`config.mk`:
```
export PLATFORM = ihp-sg13g2
export DESIGN_NAME = lsu_mem_stage_flat
export DESIGN_NICKNAME = d
export VERILOG_FILES = /design/src/rtl/lsu_pkg.sv /design/src/rtl/lsu_mem_stage_if.sv /design/src/rtl/lsu_align.sv /design/src/rtl/lsu_mem_stage.sv /design/src/flat_wrapper.sv
export SDC_FILE = /design/constraint.sdc
export NUM_CORES = 1
export LEC_CHECK = 0
export BUFFER_PORTS_ARGS = -buffer_cell sg13g2_buf_1
export CAP_MARGIN = 20
export CORE_MARGIN = 17
export CORE_UTILIZATION = 52
export CTS_CLUSTER_SIZE = 6
export DETAILED_ROUTE_END_ITERATION = 8
export PLACE_DENSITY_LB_ADDON = 0.08
export SLEW_MARGIN = 10
export SYNTH_ARGS = -nofsm -noshare
export SYNTH_HDL_FRONTEND = slang
export SYNTH_SLANG_ARGS = --single-unit
export TNS_END_PERCENT = 1
```
`constraint.sdc`:
```
create_clock -name clk -period 1.3 [get_ports clk]
set_input_delay 0.26 -clock clk [delete_from_list [all_inputs] [get_ports clk]]
set_output_delay 0.26 -clock clk [all_outputs]
set_load 0.02 [all_outputs]
```
`src/rtl/lsu_pkg.sv`:
```
// Shared definitions for the load/store memory stage.
//   state_t   : access FSM states (IDLE/REQ/WAIT/DONE)
//   F3_*      : funct3 encodings of the supported access sizes
//   ERR_*     : fault cause codes reported on err_cause_o
package lsu_pkg;

  typedef enum logic [1:0] {
    IDLE = 2'd0,
    REQ  = 2'd1,
    WAIT = 2'd2,
    DONE = 2'd3
  } state_t;

  localparam logic [2:0] F3_B  = 3'b000;
  localparam logic [2:0] F3_H  = 3'b001;
  localparam logic [2:0] F3_W  = 3'b010;
  localparam logic [2:0] F3_BU = 3'b100;
  localparam logic [2:0] F3_HU = 3'b101;

  localparam logic [1:0] ERR_MISALIGN = 2'b01;
  localparam logic [1:0] ERR_UNSUP    = 2'b10;
  localparam logic [1:0] ERR_TIMEOUT  = 2'b11;

endpackage

```
`src/rtl/lsu_mem_stage_if.sv`:
```
// Data-bus bundle between the load/store unit and data memory.
//   mem_req_o    : bus request (held until grant)
//   mem_we_o     : 1 = write
//   mem_addr_o   : word-aligned byte address
//   mem_be_o     : byte enables
//   mem_wdata_o  : lane-steered store data
//   mem_gnt_i    : request accepted this cycle
//   mem_rvalid_i : read data valid
//   mem_rdata_i  : read data word
// master = load/store unit side, slave = memory side.
interface lsu_mem_stage_if;

  logic        mem_req_o;
  logic        mem_we_o;
  logic [31:0] mem_addr_o;
  logic [3:0]  mem_be_o;
  logic [31:0] mem_wdata_o;
  logic        mem_gnt_i;
  logic        mem_rvalid_i;
  logic [31:0] mem_rdata_i;

  modport master (
    output mem_req_o, mem_we_o, mem_addr_o, mem_be_o, mem_wdata_o,
    input  mem_gnt_i, mem_rvalid_i, mem_rdata_i
  );

  modport slave (
    input  mem_req_o, mem_we_o, mem_addr_o, mem_be_o, mem_wdata_o,
    output mem_gnt_i, mem_rvalid_i, mem_rdata_i
  );

endinterface

```
`src/rtl/lsu_align.sv`:
```
// Combinational byte-lane logic for the load/store unit.
// Request side (current instruction):
//   rd, wr      : load / store request
//   funct3      : access size/sign
//   addr_lo     : low two address bits
//   wdata       : raw store data (rs2)
//   be          : byte enables
//   wdata_lane  : store data replicated onto the addressed lanes (0 for loads)
//   misalign    : access not naturally aligned
//   unsup       : illegal operation/funct3 combination
// Response side (latched access):
//   ld_funct3, ld_addr_lo : latched size/sign and low address bits
//   rdata                 : raw memory word
//   rdata_ext             : selected and extended load value
module lsu_align
  import lsu_pkg::*;
(
  input  logic        rd,
  input  logic        wr,
  input  logic [2:0]  funct3,
  input  logic [1:0]  addr_lo,
  input  logic [31:0] wdata,
  output logic [3:0]  be,
  output logic [31:0] wdata_lane,
  output logic        misalign,
  output logic        unsup,
  input  logic [2:0]  ld_funct3,
  input  logic [1:0]  ld_addr_lo,
  input  logic [31:0] rdata,
  output logic [31:0] rdata_ext
);

  logic [7:0]  byte_sel;
  logic [15:0] half_sel;

  // funct3[1:0] encodes the access size for both signed and unsigned forms
  always_comb begin
    be         = 4'b0000;
    wdata_lane = 32'h0;
    case (funct3[1:0])
      2'b00: begin
        be         = 4'b0001 << addr_lo;
        wdata_lane = {4{wdata[7:0]}};
      end
      2'b01: begin
        be         = addr_lo[1] ? 4'b1100 : 4'b0011;
        wdata_lane = {2{wdata[15:0]}};
      end
      2'b10: begin
        be         = 4'b1111;
        wdata_lane = wdata;
      end
      default: begin
        be         = 4'b0000;
        wdata_lane = 32'h0;
      end
    endcase
    if (!wr) wdata_lane = 32'h0;
  end

  always_comb begin
    unsup = (rd & wr)
          | (rd & ((funct3 == 3'b011) | (funct3 == 3'b110) | (funct3 == 3'b111)))
          | (wr & ~((funct3 == F3_B) | (funct3 == F3_H) | (funct3 == F3_W)));
    misalign = ((funct3[1:0] == 2'b10) & (addr_lo != 2'b00))
             | ((funct3[1:0] == 2'b01) & addr_lo[0]);
  end

  always_comb begin
    case (ld_addr_lo)
      2'd0:    byte_sel = rdata[7:0];
      2'd1:    byte_sel = rdata[15:8];
      2'd2:    byte_sel = rdata[23:16];
      default: byte_sel = rdata[31:24];
    endcase
    half_sel = ld_addr_lo[1] ? rdata[31:16] : rdata[15:0];
    case (ld_funct3)
      F3_B:    rdata_ext = {{24{byte_sel[7]}}, byte_sel};
      F3_BU:   rdata_ext = {24'h0, byte_sel};
      F3_H:    rdata_ext = {{16{half_sel[15]}}, half_sel};
      F3_HU:   rdata_ext = {16'h0, half_sel};
      F3_W:    rdata_ext = rdata;
      default: rdata_ext = 32'h0;
    endcase
  end

endmodule

```
`src/rtl/lsu_mem_stage.sv`:
```
// Multi-cycle load/store unit between execute and writeback.
// Accepts one access from execute, runs it over a req/gnt/rvalid data bus,
// and stalls the core until a one-cycle done_o pulse.
//   clk, rst        : clock, synchronous active-low reset
//   valid_i         : execute presents an instruction
//   memread_i/memwrite_i : load / store request
//   funct3_i, addr_i, wdata_i : access size/sign, byte address, store data
//   stall_o         : hold PC and decode/execute inputs
//   done_o          : access finished; rdata_o/err_o/err_cause_o valid
//   rdata_o         : extended load data (0 for stores/errors)
//   err_o, err_cause_o : fault flag and cause (01 misaligned, 10 unsupported, 11 timeout)
//   bus             : data-bus master port
module lsu_mem_stage
  import lsu_pkg::*;
#(
  parameter int TIMEOUT_CYC = 64
) (
  input  logic        clk,
  input  logic        rst,
  input  logic        valid_i,
  input  logic        memread_i,
  input  logic        memwrite_i,
  input  logic [2:0]  funct3_i,
  input  logic [31:0] addr_i,
  input  logic [31:0] wdata_i,
  output logic        stall_o,
  output logic        done_o,
  output logic [31:0] rdata_o,
  output logic        err_o,
  output logic [1:0]  err_cause_o,
  lsu_mem_stage_if.master bus
);

  localparam int CNT_W = (TIMEOUT_CYC > 2) ? $clog2(TIMEOUT_CYC) : 1;
  localparam logic [CNT_W-1:0] CNT_LAST = CNT_W'(TIMEOUT_CYC - 1);

  state_t           state;
  logic [CNT_W-1:0] cnt;
  logic             req_we;
  logic [31:0]      req_addr;
  logic [3:0]       req_be;
  logic [31:0]      req_wdata;
  logic [2:0]       req_f3;
  logic [1:0]       req_lo;
  logic [31:0]      rdata_q;
  logic             err_q;
  logic [1:0]       cause_q;

  logic             op;
  logic             timeout_hit;
  logic [3:0]       be_c;
  logic [31:0]      wdata_c;
  logic             misalign_c;
  logic             unsup_c;
  logic [31:0]      rdata_ext;
  logic [CNT_W-1:0] cnt_next;

  assign op          = valid_i & (memread_i | memwrite_i);
  assign timeout_hit = (cnt == CNT_LAST);
  // Saturate so a grant on the last allowed cycle leaves no extra budget in WAIT
  assign cnt_next    = timeout_hit ? cnt : cnt + 1'b1;

  lsu_align u_align (
    .rd         (memread_i),
    .wr         (memwrite_i),
    .funct3     (funct3_i),
    .addr_lo    (addr_i[1:0]),
    .wdata      (wdata_i),
    .be         (be_c),
    .wdata_lane (wdata_c),
    .misalign   (misalign_c),
    .unsup      (unsup_c),
    .ld_funct3  (req_f3),
    .ld_addr_lo (req_lo),
    .rdata      (bus.mem_rdata_i),
    .rdata_ext  (rdata_ext)
  );

  always_ff @(posedge clk) begin
    if (!rst) begin
      state     <= IDLE;
      cnt       <= '0;
      req_we    <= 1'b0;
      req_addr  <= 32'h0;
      req_be    <= 4'h0;
      req_wdata <= 32'h0;
      req_f3    <= 3'h0;
      req_lo    <= 2'h0;
      rdata_q   <= 32'h0;
      err_q     <= 1'b0;
      cause_q   <= 2'b00;
    end else begin
      case (state)
        IDLE: begin
          cnt <= '0;
          if (op) begin
            req_we    <= memwrite_i;
            req_addr  <= {addr_i[31:2], 2'b00};
            req_be    <= be_c;
            req_wdata <= wdata_c;
            req_f3    <= funct3_i;
            req_lo    <= addr_i[1:0];
            // Faulting accesses never touch the bus
            if (unsup_c | misalign_c) begin
              state   <= DONE;
              err_q   <= 1'b1;
              cause_q <= unsup_c ? ERR_UNSUP : ERR_MISALIGN;
            end else begin
              state <= REQ;
            end
          end
        end
        REQ: begin
          cnt <= cnt_next;
          if (bus.mem_gnt_i) begin
            state <= req_we ? DONE : WAIT;
          end else if (timeout_hit) begin
            state   <= DONE;
            err_q   <= 1'b1;
            cause_q <= ERR_TIMEOUT;
            rdata_q <= 32'h0;
          end
        end
        WAIT: begin
          cnt <= cnt_next;
          if (bus.mem_rvalid_i) begin
            state   <= DONE;
            rdata_q <= rdata_ext;
          end else if (timeout_hit) begin
            state   <= DONE;
            err_q   <= 1'b1;
            cause_q <= ERR_TIMEOUT;
            rdata_q <= 32'h0;
          end
        end
        default: begin
          state   <= IDLE;
          cnt     <= '0;
          rdata_q <= 32'h0;
          err_q   <= 1'b0;
          cause_q <= 2'b00;
        end
      endcase
    end
  end

  assign bus.mem_req_o   = (state == REQ);
  assign bus.mem_we_o    = req_we;
  assign bus.mem_addr_o  = req_addr;
  assign bus.mem_be_o    = req_be;
  assign bus.mem_wdata_o = req_wdata;

  assign stall_o     = (state == REQ) | (state == WAIT) | ((state == IDLE) & op);
  assign done_o      = (state == DONE);
  assign rdata_o     = rdata_q;
  assign err_o       = err_q;
  assign err_cause_o = cause_q;

endmodule

```
`src/flat_wrapper.sv`:
```
// flat-port wrapper written by rule: the top's interface ports become plain ports
module lsu_mem_stage_flat import lsu_pkg::*;
#(
  parameter int TIMEOUT_CYC = 64
)
  (clk, rst, valid_i, memread_i, memwrite_i, funct3_i, addr_i, wdata_i, stall_o, done_o, rdata_o, err_o, err_cause_o, bus_mem_req_o, bus_mem_we_o, bus_mem_addr_o, bus_mem_be_o, bus_mem_wdata_o, bus_mem_gnt_i, bus_mem_rvalid_i, bus_mem_rdata_i);
  lsu_mem_stage_if bus_i ();
  input  logic clk;
  input  logic rst;
  input  logic valid_i;
  input  logic memread_i;
  input  logic memwrite_i;
  input  logic [2:0] funct3_i;
  input  logic [31:0] addr_i;
  input  logic [31:0] wdata_i;
  output logic stall_o;
  output logic done_o;
  output logic [31:0] rdata_o;
  output logic err_o;
  output logic [1:0] err_cause_o;
  output wire logic [$bits(bus_i.mem_req_o)-1:0] bus_mem_req_o;
  output wire logic [$bits(bus_i.mem_we_o)-1:0] bus_mem_we_o;
  output wire logic [$bits(bus_i.mem_addr_o)-1:0] bus_mem_addr_o;
  output wire logic [$bits(bus_i.mem_be_o)-1:0] bus_mem_be_o;
  output wire logic [$bits(bus_i.mem_wdata_o)-1:0] bus_mem_wdata_o;
  input wire logic [$bits(bus_i.mem_gnt_i)-1:0] bus_mem_gnt_i;
  input wire logic [$bits(bus_i.mem_rvalid_i)-1:0] bus_mem_rvalid_i;
  input wire logic [$bits(bus_i.mem_rdata_i)-1:0] bus_mem_rdata_i;
  assign bus_mem_req_o = bus_i.mem_req_o;
  assign bus_mem_we_o = bus_i.mem_we_o;
  assign bus_mem_addr_o = bus_i.mem_addr_o;
  assign bus_mem_be_o = bus_i.mem_be_o;
  assign bus_mem_wdata_o = bus_i.mem_wdata_o;
  assign bus_i.mem_gnt_i = bus_mem_gnt_i;
  assign bus_i.mem_rvalid_i = bus_mem_rvalid_i;
  assign bus_i.mem_rdata_i = bus_mem_rdata_i;
  lsu_mem_stage #(.TIMEOUT_CYC(TIMEOUT_CYC)) u_core (.clk(clk), .rst(rst), .valid_i(valid_i), .memread_i(memread_i), .memwrite_i(memwrite_i), .funct3_i(funct3_i), .addr_i(addr_i), .wdata_i(wdata_i), .stall_o(stall_o), .done_o(done_o), .rdata_o(rdata_o), .err_o(err_o), .err_cause_o(err_cause_o), .bus(bus_i));
endmodule
```
* Word-level counts from Yosys, hierarchy flattened
Index checks and enable logic that the tools add are counted.
** Storage, ports and cells
- Logic and storage cells :: 96
- Register bits after elaboration :: 115
- Input bits :: 106
** Cells by class
- Bitwise operators :: 20
- $add $sub $neg :: 1
- Equality and inequality tests :: 21
- Shifts and indexed selects :: 1
- Mux-type cells :: 31
- Reductions and logical operators :: 11
** Operators by type and width (number)
- $pmux 32 s3 :: 2
- $pmux 32 s5 :: 1
- $mux 32 :: 4
- $pmux 8 s3 :: 1
- $mux 2 :: 11
- $mux 16 :: 1
- $eq 3x3->1 const B :: 4
- $pmux 2 s3 :: 2
- $pmux 4 s3 :: 1
- $or 1x1->1 :: 11
- $eq 3x2->1 const B :: 3
- $eq 2x2->1 const B :: 4
- $and 1x1->1 :: 7
- $add 6x1->6 const B :: 1
- $eq 2x1->1 const B :: 3
- $eq 3x1->1 const B :: 2
- $eq 6x6->1 const B :: 1
- $logic_not 2->1 :: 3
- $logic_not 3->1 :: 2
- $mux 1 :: 6
- $reduce_and 2->1 :: 3
- $mux 4 :: 1
- $ne 2x1->1 const B :: 2
- $ne 2x2->1 const B :: 2
- 6 further kinds :: 7

* Depth between registers and ports, before layout
Gate-level depths: netlist (run 1).
- Depth after elaboration :: 10
- Depth in mapped cells :: 8

* Hierarchy
From an unflattened synthesis (run 1), not the netlist that was laid out.
** Second synthesis, totals
- Cell total of the unflattened synthesis :: 766
- Area, all modules :: 11814.7 um^2
** Modules (own cells, without submodules)
- lsu_mem_stage :: cells an instance 543, area each 9707.0 um^2, sequential area each 5633.7 um^2, instances 1
- lsu_align :: cells an instance 223, area each 2107.7 um^2, sequential area each 0.0 um^2, instances 1

* Worst setup path after synthesis (run 1)
No wires, ideal clock.
- Kind :: input port to flip-flop
- From :: input memwrite_i
- To :: register u_core.req_wdata[10], in the netlist u_core.bus.mem_wdata_o[10]
- Path slack :: 0.237 ns
- Path buffers :: 3
- Arrival :: 0.946 ns
- Setup time :: 0.117 ns
- Required time :: 1.183 ns
- Stages on the path :: 8
- Cells stage by stage :: buf_8 > o21ai_1 > nand2b_1 > buf_4 > buf_2 > nand2_1 > o21ai_1 > and2_1
** Between the ends
- Cells in the longest elaborated chain, start to end :: 3
- Elaborated cells on any way between the ends :: 4
- Those cells by class :: mux (1); bitwise (2); reduce/logical (1)
** Ends and longest elaborated chain
- start: declaration :: RTL line flat_wrapper.sv:12 : input logic memwrite_i;
- $or 1x1->1 :: RTL line lsu_mem_stage.sv:58 : assign op = valid_i & (memread_i | memwrite_i);
- $and 1x1->1 :: RTL line lsu_mem_stage.sv:58
- $reduce_and 2->1 (no source line)
- end signal: assignment :: RTL line lsu_mem_stage.sv:100 : req_wdata <= wdata_c;
- end: declaration :: RTL line lsu_mem_stage.sv:42 : logic [31:0] req_wdata;
Parallel ways exist; a longest one is shown, timed or not.
A chain may end at the register's enable or synchronous reset.

* Worst setup path in the final report (run 1)
- From :: register u_core.state[0]
- To :: output stall_o
** Between the ends
- Cells in the longest elaborated chain, start to end :: 3
- Elaborated cells on any way between the ends :: 6
- Those cells by class :: eq/ne (2); bitwise (3); reduce/logical (1)
** Ends and longest elaborated chain
- start: declaration :: RTL line lsu_mem_stage.sv:37 : state_t state;
- start signal: assignment :: RTL line lsu_mem_stage.sv:116 : state <= req_we ? DONE : WAIT;
- $eq 2x1->1 (tied with other cells) :: RTL line lsu_mem_stage.sv:153 : assign stall_o = (state == REQ) | (state == WAIT) | ((state == IDLE) & op);
- $or 1x1->1 or $and 1x1->1 (tied branches) :: RTL line lsu_mem_stage.sv:153
- $or 1x1->1 * :: RTL line lsu_mem_stage.sv:153
- end: declaration :: RTL line flat_wrapper.sv:16 : output logic stall_o;
Every way passes the cells marked *; elsewhere a longest branch is shown, timed or not.

==> flow_summary_export.csv, run 1 <==
group,metric,value,unit
outcome,status,"complete, but fails checks",
outcome,failed_checks,"fanout limit",
worst_setup_path,start_kind,"flop",
timing,min_period,1.24,ns
drt,avgRoutedWirePerCell,24.7,um
global_routing,grt_pass1_wl,39600,um
cts,ctsHoldBuffers,0,
worst_setup_path,path_class,"reg -> out",
die,die_area,0.0313,mm^2
worst_setup_path,r2r_end,"u_core.bus.mem_wdata_o[22]",
worst_setup_path,rrSetupSlack,0.07,ns
final_layout,layout.nets,1135,
timing,tightest_slew,0.311,ns
place,dp_cells,976,
pwr,seqPwrFrac,45.4,%
cts,clk_root_buffer_cell,"buf_8",
place,place_ws,-0.0432,ns
pwr,clock_power_share,44.6,%
timing,fin_crit_sh,95.5,%
place,port_buffers,210,
final_layout,layoutNonFillerInstCount,1040,
global_routing,overflow,0,
final_layout,design_area,0.0145,mm^2
drt,dr.pass1.iters,5,
drt,drt-total-wl,25700,um
worst_setup_path,cpLargestDelayFamily,"simple AND/OR/NAND/NOR gates",
worst_setup_path,cp_num_cells,4,
timing,skew,0.0117,ns
die,initial_utilization,53.3,%
die,rows,37,
timing,setup_violations,0,
cts,clockBufferDepth,3,
synthesis,postSynthCellCount,636,
place,postPlaceCellArea,0.0129,mm^2
synthesis,synth_area,0.0106,mm^2
synthesis,synthDistinctLibCells,31,
timing,clock.fmax,805,MHz
drt,vias,5695,
job,max-cap-violations,0,
worst_setup_path,crit_path_top_delay_cell,"dfrbpq_2",
drt,viasPerCell,5.48,
timing,tns,0,ns
timing,maxSlewHeadroom,87.6,%
worst_setup_path,slowest_delay,0.21,ns
final_layout,fin_util,72.6,%
cts,cts_tree,"built",
pwr,leakage,428,nW
pwr,powerDensity,790,mW/mm^2
worst_setup_path,end_kind,"output pin",
pwr,p_comb_share,10.0,%
timing,drv_slew,0,
timing,whs,0.0657,ns
final_layout,fill_cells,951,
drt,drtIter0Drc,315,
worst_setup_path,regToRegStartpoint,"u_core.state[0]",
final_layout,areaGrowthSynthToFinish,36.4,%
worst_setup_path,path_cells,"nor2_2 -> and2_2 -> nor2_2 -> buf_2",
drt,drc_errors,0,
synthesis,syn_avg_cell_area,16.7,um^2
worst_hold_path,hold_path.class,"in -> reg",
final_layout,drive_gt1_share,7.60,%
place,hpwl,20600,um
final_layout,antenna_cells,0,
worst_setup_path,crit_fanout,7,
cts,htree_levels,5,
pwr,sw_frac_of_total,19.7,%
global_routing,first_global_vias,5931,
timing,fin_ws,0.0582,ns
cts,cts.sink_count,115,
pwr,fin_total_pwr,11.4,mW
cts,clk_pin_slew,0.02,ns
drt,ant_nets,0,
global_routing,grt_use_total,11.1,%
worst_setup_path,cp.required,1.04,ns
worst_hold_path,whs_endpoint,"u_core.bus.mem_addr_o[15]",
cts,cts_buffers,49,
die,taps,0,
worst_setup_path,path_common_cell,"nor2_2",
place,routabilityCongestion,0.574,
worst_setup_path,path_buf_inv,1,
global_routing,antenna_found_initial,0,
global_routing,grt_start_max_net_pins,17,
worst_setup_path,reg2reg_depth,6,
synthesis,yosysWarnings,1,
pwr,p_int,9.18,mW
die,core,0.0199,mm^2
synthesis,yosys_register_bits,115,
synthesis,synth-seq-area-share,53.1,%
die,chipWidth,177,um
timing,drv_fanout,1,
pwr,ir_drop,16.6,mV
worst_hold_path,hold_start,"addr_i[15]",
die,fp.dieH,177,um
die,num_io_pins,213,
cts,clkLatencyLatePin,0.37,ns
worst_setup_path,crit_arrival,0.98,ns
pwr,power.switching,2.26,mW
timing,hold_violations,0,
worst_hold_path,hold_depth,3,
-- synth_stat cells (all sizes together) --
library cell    n  share of area, %
inv             9              0.46
and4            4              0.55
a21oi          98               8.4
nand3b          2              0.24
nand3          14               1.2
tielo           1             0.068
nand4           4              0.41
o21ai          39               3.3
a221oi         12               1.6
a21o           25               3.0
nand2b          3              0.26
or2             5              0.43
xor2            2              0.27
buf            57               6.6
nand2         138               9.5
dfrbpq        115                53
tiehi           1             0.068
or3             1              0.12
nor2b          18               1.5
a22oi          31               3.2
nor2           23               1.7
mux2           10               1.7
and2           15               1.3
nor3            9               1.0
-- worst reg2reg max path, stage delays in order, from the launching register on --
cell and delay [ns]:
dfrbpq_2 0.21, nor2_2 0.11, buf_1 0.10, nand2b_1 0.16, nor3_2 0.26, nand2_1 0.14
a21oi_1 0.12
-- power by group through the flow --
stage / clock network [mW] / registers, mW / logic [mW]
after floorplan: 0 / 5.30 / 0.698
after global placement: 0 / 5.22 / 1.10
after detailed placement: 0 / 5.23 / 1.12
after CTS: 5.14 / 5.19 / 1.13
after global routing: 5.34 / 5.21 / 1.27
final: 5.10 / 5.19 / 1.15
-- cells in the final DEF, fill, tap and decap left out --
cell,synthesis,routed
buf_1,19,269
nand2_1,137,137
tiehi,1,115
dfrbpq_1,115,113
a21oi_1,97,97
o21ai_1,39,39
buf_8,12,36
a22oi_1,31,31
a21o_1,25,25
inv_1,9,22
nor2_1,20,19
nor2b_1,18,18
buf_16,0,16
and2_1,15,14
nand3_1,14,14
a221oi_1,12,12
mux2_1,10,10
buf_2,18,10
or2_1,5,5
nor3_1,5,5
nor2_2,3,4
nand4_1,4,4
nor3_2,4,4
nand2b_1,3,3
and4_2,0,2
nand3b_1,2,2
and4_1,4,2
xor2_1,2,2
tielo,1,2
buf_4,8,2
dfrbpq_2,0,2
and2_2,0,1
a21oi_2,1,1
nand2_2,1,1
or3_1,1,1
-- repair_timing --
item | in CTS | in global routing
gates resized for setup | 5 | 3
setup buffers | 0 | 2
setup endpoints to repair | 1 | 14
pin swaps | 0 | 1
-- routing by layer --
metal   wire [um]  global-route usage (%)  part of all wire [%]
Metal2      13300                    28.0                    52
Metal3      11200                    17.3                    43
Metal4       1150                   0.389                   4.5
Metal5         19                       0                 0.074
-- how the worst max path moves through the flow --
stage / startpoint / end
2_1_floorplan: memwrite_i / u_core.bus.mem_wdata_o[10]
3_3_place_gp: memwrite_i / u_core.bus.mem_be_o[3]
3_5_place_dp: memwrite_i / u_core.bus.mem_addr_o[9]
4_1_cts: u_core.state[0] / stall_o
5_1_grt: u_core.state[0] / stall_o
6_report: u_core.state[0] / stall_o
-- registers in the layout, summed over array words and instances (netlist names) --
name / cells
u_core.bus.mem_addr_o: 30
u_core.bus.mem_be_o: 4
u_core.bus.mem_we_o: 1
u_core.err_cause_o: 2
u_core.req_lo: 2
u_core.bus.mem_wdata_o: 32
u_core.rdata_o: 32
u_core.req_f3: 3
u_core.cnt: 6
u_core.state: 2
u_core.err_o: 1
-- cell families after synthesis --
kind of cell | after synthesis | share of synthesized area (%)
simple gates | 236 | 18.2
buf+inv | 66 | 7.06
flops | 115 | 53.1
other cells | 2 | 0.137
mux | 10 | 1.71
compound gates | 205 | 19.6
xor+xnor | 2 | 0.273
-- area by class of cell --
type	count	area [um^2]	area share [%]
clock buffer	49	1500	10.4
clock inverter	13	70.8	0.489
inverter	9	49.0	0.338
multi-input combinational	453	4230	29.2
sequential	115	5640	38.9
tie	117	849	5.86
timing repair buffer	284	2140	14.8
No activity file was read; power rests on OpenSTA's default activity.
==> run 2, diff against run 1 <==
- CELL_PAD_IN_SITES_DETAIL_PLACEMENT: default -> 0
- CELL_PAD_IN_SITES_GLOBAL_PLACEMENT: default -> 2
- CORE_UTILIZATION: 52 -> 33
==> flow_summary_export.csv, run 2 (synthesis gave the netlist of run 1 again) <==
group,metric,value,unit
cts,clkLatencyLatePin,0.37,ns
global_routing,grt_pass1_wl,42600,um
drt,wl_metal4,684,um
worst_setup_path,crit_path_top_delay_cell,"dfrbpq_1",
die,initial_utilization,34.1,%
timing,drv_fanout,1,
timing,clock.fmax,790,MHz
cts,clockBufferDepth,3,
pwr,powerDensity,789,mW/mm^2
global_routing,overflow,0,
final_layout,layout_common_cells,"269 x buf_1, 137 x nand2_1, 115 x tiehi, 114 x dfrbpq_1, 97 x a21oi_1",
worst_setup_path,start_kind,"flop",
drt,metal2_length,14500,um
job,max-cap-violations,0,
timing,fin_crit_sh,97.4,%
drt,vias,5527,
outcome,status,"complete, but fails checks",
final_layout,antenna_cells,0,
drt,drt-total-wl,28200,um
timing,tns,0,ns
worst_setup_path,end_kind,"output pin",
worst_hold_path,hold_path.class,"in -> reg",
worst_setup_path,crit_fanout,8,
drt,ant_nets,0,
drt,wl_metal3,13100,um
cts,cts_buffers,49,
drt,avgRoutedWirePerCell,26.9,um
timing,skew,0.00687,ns
die,rows,46,
place,routabilityCongestion,0.555,
cts,cts_tree,"built",
die,num_io_pins,213,
drt,dr.pass1.iters,4,
worst_setup_path,cp.required,1.04,ns
outcome,failed_checks,"fanout limit",
timing,maxSlewHeadroom,89.4,%
die,core,0.0311,mm^2
drt,drtIter0Drc,236,
cts,ctsHoldBuffers,0,
cts,htree_levels,5,
final_layout,layout.nets,1144,
place,hpwl,23100,um
global_routing,first_global_vias,6105,
place,port_buffers,210,
worst_setup_path,slowest_delay,0.18,ns
timing,hold_violations,0,
drt,viasPerCell,5.27,
timing,rsz0062_at_grt,"yes",
global_routing,antenna_found_initial,0,
timing,min_period,1.27,ns
global_routing,grt_start_max_net_pins,17,
die,chipWidth,213,um
final_layout,drive_gt1_share,8.20,%
pwr,ir_drop,16.0,mV
die,taps,0,
die,fp.dieH,213,um
timing,tightest_slew,0.266,ns
timing,setup_violations,0,
pwr,leakage,1100,nW
worst_setup_path,path_cells,"buf_2 -> and2_1 -> nor2_2 -> buf_2",
cts,clk_pin_slew,0.03,ns
worst_setup_path,path_class,"reg -> out",
die,die_area,0.0455,mm^2
final_layout,mostFrequentLayoutCell,"buf_1",
global_routing,grt_use_total,8.30,%
timing,whs,0.0571,ns
drt,drc_errors,0,
timing,drv_slew,0,
final_layout,areaGrowthSynthToFinish,37.8,%
worst_setup_path,crit_arrival,1.01,ns
cts,cts.sink_count,115,
worst_setup_path,path_common_cell,"buf_2",
cts,clk_root_buffer_cell,"buf_8",
## run 2: changes by cell type in the layout (fill, tap and decap cells not counted)
cell,delta
and2_2,-1
nor2b_2,+1
dfrbpq_1,+1
buf_8,+5
buf_4,-1
and2_1,+1
buf_2,+5
and4_1,+1
nor2b_1,-1
and4_2,-1
dfrbpq_2,-1
## run 2: path summary, 6_finish.rpt
| check | start | endpoint | slack, ns | cells past startpoint |
|---|---|---|---|---|
| worst min register to register | u_core.rdata_o[8] | u_core.rdata_o[8] | 0.28 | 2 |
| worst max-delay path | u_core.state[1] | stall_o | 0.03 | 4 |
| worst max register to register | u_core.cnt[1] | u_core.rdata_o[30] | 0.11 | 5 |
| worst min-delay path | addr_i[31] | u_core.bus.mem_addr_o[31] | 0.06 | 3 |
## run 2: power by group
part	total (mW)	internal, mW	switching, mW
Clock	5.14	3.67	1.47
Sequential	5.18	5.10	0.0863
Combinational	1.21	0.455	0.757
Total	11.5	9.22	2.31
## run 2: cell type report
class	instances	area, um^2
inverters	9	49.0
clock buffers	49	1500
clock inverters	13	70.8
multi-input cells	453	4230
flip-flops and latches	115	5640
tie cells	117	849
fillers	1921	16500
repair buffers	293	2290
## run 2: per-layer routing
metal	part of all wire, %	up-vias	track usage (%)
Metal5	0	-	0
Metal4	2.4	0	0.155
Metal3	46	89	13.8
Metal2	51	2449	19.8
Metal1	-	2989	-
## run 2: worst max-delay path: cells and delay by family (launching register included)
family | cells | cell delay [ns]
flip-flops | 1 | 0.18
AND/OR/NAND/NOR | 2 | 0.23
buffers and inverters | 2 | 0.24
## run 2: repair_timing
item                       4_1_cts  5_1_grt
setup buffers                    2        0
resized for setup                4        3
setup endpoints to repair        6       32
pin swaps                        1        0
## run 2: per-stage QoR
step                setup slack [ns]  power (mW)  cells  util [%]  instance area [um^2]
floorplan                      0.237        6.00    751         -                 11500
global placement              0.0143        6.41    984      41.8                 13000
detailed placement            -0.208        6.42    985      41.8                 13000
CTS                           0.0331        11.6   1049      47.0                 14600
global route                 -0.0265        12.0   1049      47.0                 14600
finish                        0.0338        11.5   1049      47.0                 14600
==> run 3, diff against run 2 <==
- BUFFER_PORTS_ARGS: -buffer_cell sg13g2_buf_1 -> -buffer_cell sg13g2_buf_4
==> flow_summary_export.csv, run 3 (synthesis gave the netlist of run 1 again) <==
group,metric,value,unit
global_routing,overflow,0,
drt,ant_nets,0,
place,port_buffers,210,
timing,fin_ws,0.0659,ns
final_layout,layout_common_cells,"213 x buf_4, 136 x nand2_1, 115 x tiehi, 113 x dfrbpq_1, 97 x a21oi_1",
final_layout,antenna_cells,0,
job,max-cap-violations,0,
timing,skew,0.0117,ns
global_routing,grt_pass1_wl,42800,um
outcome,failed_checks,"fanout limit",
timing,fin_crit_sh,94.9,%
place,place_ws,0.0383,ns
final_layout,areaGrowthSynthToFinish,50.9,%
die,rows,46,
die,taps,0,
die,fp.dieH,213,um
final_layout,fill_cells,1834,
drt,drc_errors,0,
drt,metal2_length,14700,um
final_layout,layoutNonFillerInstCount,1035,
global_routing,grt_start_max_net_pins,17,
cts,clockBufferDepth,3,
drt,dr.pass1.iters,4,
global_routing,grt_use_total,8.42,%
die,chipWidth,213,um
cts,cts.sink_count,115,
timing,drv_slew,0,
cts,cts_buffers,49,
drt,wl_metal4,611,um
die,core,0.0311,mm^2
timing,hold_violations,0,
worst_setup_path,end_kind,"flop",
die,initial_utilization,34.1,%
final_layout,layout.nets,1130,
place,hpwl,23400,um
final_layout,regArea,0.00564,mm^2
drt,avgRoutedWirePerCell,27.7,um
timing,maxSlewHeadroom,89.1,%
global_routing,first_global_vias,6041,
cts,clkLatencyLatePin,0.38,ns
die,num_io_pins,213,
timing,setup_violations,0,
drt,vias,5474,
timing,drv_fanout,1,
cts,ctsHoldBuffers,0,
worst_hold_path,hold_path.class,"in -> reg",
final_layout,multiInputGateArea,0.00424,mm^2
global_routing,antenna_found_initial,0,
pwr,ir_drop,10.7,mV
cts,cts_tree,"built",
timing,rsz0062_at_grt,"yes",
place,dp_cells,969,
drt,viasPerCell,5.29,
worst_setup_path,crit_fanout,8,
worst_setup_path,path_class,"reg -> reg",
place,routabilityCongestion,0.558,
timing,min_period,1.23,ns
die,die_area,0.0455,mm^2
final_layout,mostFrequentLayoutCell,"buf_4",
worst_setup_path,cp.required,1.54,ns
cts,htree_levels,5,
pwr,powerDensity,732,mW/mm^2
drt,drtIter0Drc,245,
outcome,status,"complete, but fails checks",
cts,clk_root_buffer_cell,"buf_8",
timing,tightest_slew,0.274,ns
drt,drt-total-wl,28600,um
final_layout,drive_gt1_share,28.8,%
worst_setup_path,crit_arrival,1.47,ns
drt,wl_metal3,13300,um
timing,clock.fmax,810,MHz
cts,clk_pin_slew,0.02,ns
worst_setup_path,start_kind,"flop",
pwr,leakage,1060,nW
==> run 3: cell type report <==
cell class	count	share of cell area, %
multi-input combinational	453	26.4
clock buffer	49	9.39
inverter	9	0.306
sequential	115	35.2
timing repair buffer	279	23.0
tie	117	5.30
clock inverter	13	0.442
==> run 3: per-stage QoR <==
stage                     hold WS [ns]  TNS [ns]  utilization, %  cell area, um^2  power [mW]
final                           0.0609         0            51.5            16000        11.7
after global routing            0.0365    -0.137            51.5            16000        12.2
after CTS                       0.0304         0            51.4            16000        11.8
after detailed placement         0.286         0            46.2            14400        6.63
after global placement           0.281         0            46.2            14400        6.62
after floorplan                  0.273         0               -            11500        6.00
==> run 3: worst max-delay path: stages, from the launching register on <==
cell and delay (ns):
dfrbpq_2 0.21, nor2_2 0.08, buf_1 0.09, buf_2 0.09, nand2b_2 0.06, buf_8 0.10
nor3_2 0.22, buf_1 0.13, nand2_1 0.06, a21oi_1 0.06
==> run 3: final timing paths <==
| path | start | end | slack [ns] | depth (start not counted) |
|---|---|---|---|---|
| setup / recovery | u_core.state[1] | u_core.bus.mem_wdata_o[22] | 0.07 | 9 |
| hold / removal | addr_i[25] | u_core.bus.mem_addr_o[25] | 0.06 | 3 |
| hold reg to reg | u_core.rdata_o[12] | u_core.rdata_o[12] | 0.29 | 2 |
| setup reg to reg | u_core.state[1] | u_core.bus.mem_wdata_o[22] | 0.07 | 9 |
==> run 3: repair_timing <==
item / 4_1_cts / 5_1_grt
setup buffers: 2 / 2
pin swaps: 1 / 2
endpoints found under the setup margin: 1 / 53
resized for setup: 4 / 6
==> run 3: power breakdown <==
part           switching (mW)  total (mW)  internal (mW)
logic                   0.743        1.40          0.658
registers               0.103        5.20           5.10
clock network            1.46        5.14           3.67
total                    2.31        11.7           9.43
==> run 3: routing by layer <==
metal / vias up / global-route usage [%] / share of wire [%]
Metal4: 0 / 0 / 2.1
Metal3: 76 / 14.1 / 47
Metal5: - / 0 / 0
Metal1: 2958 / - / -
Metal2: 2440 / 20.2 / 51
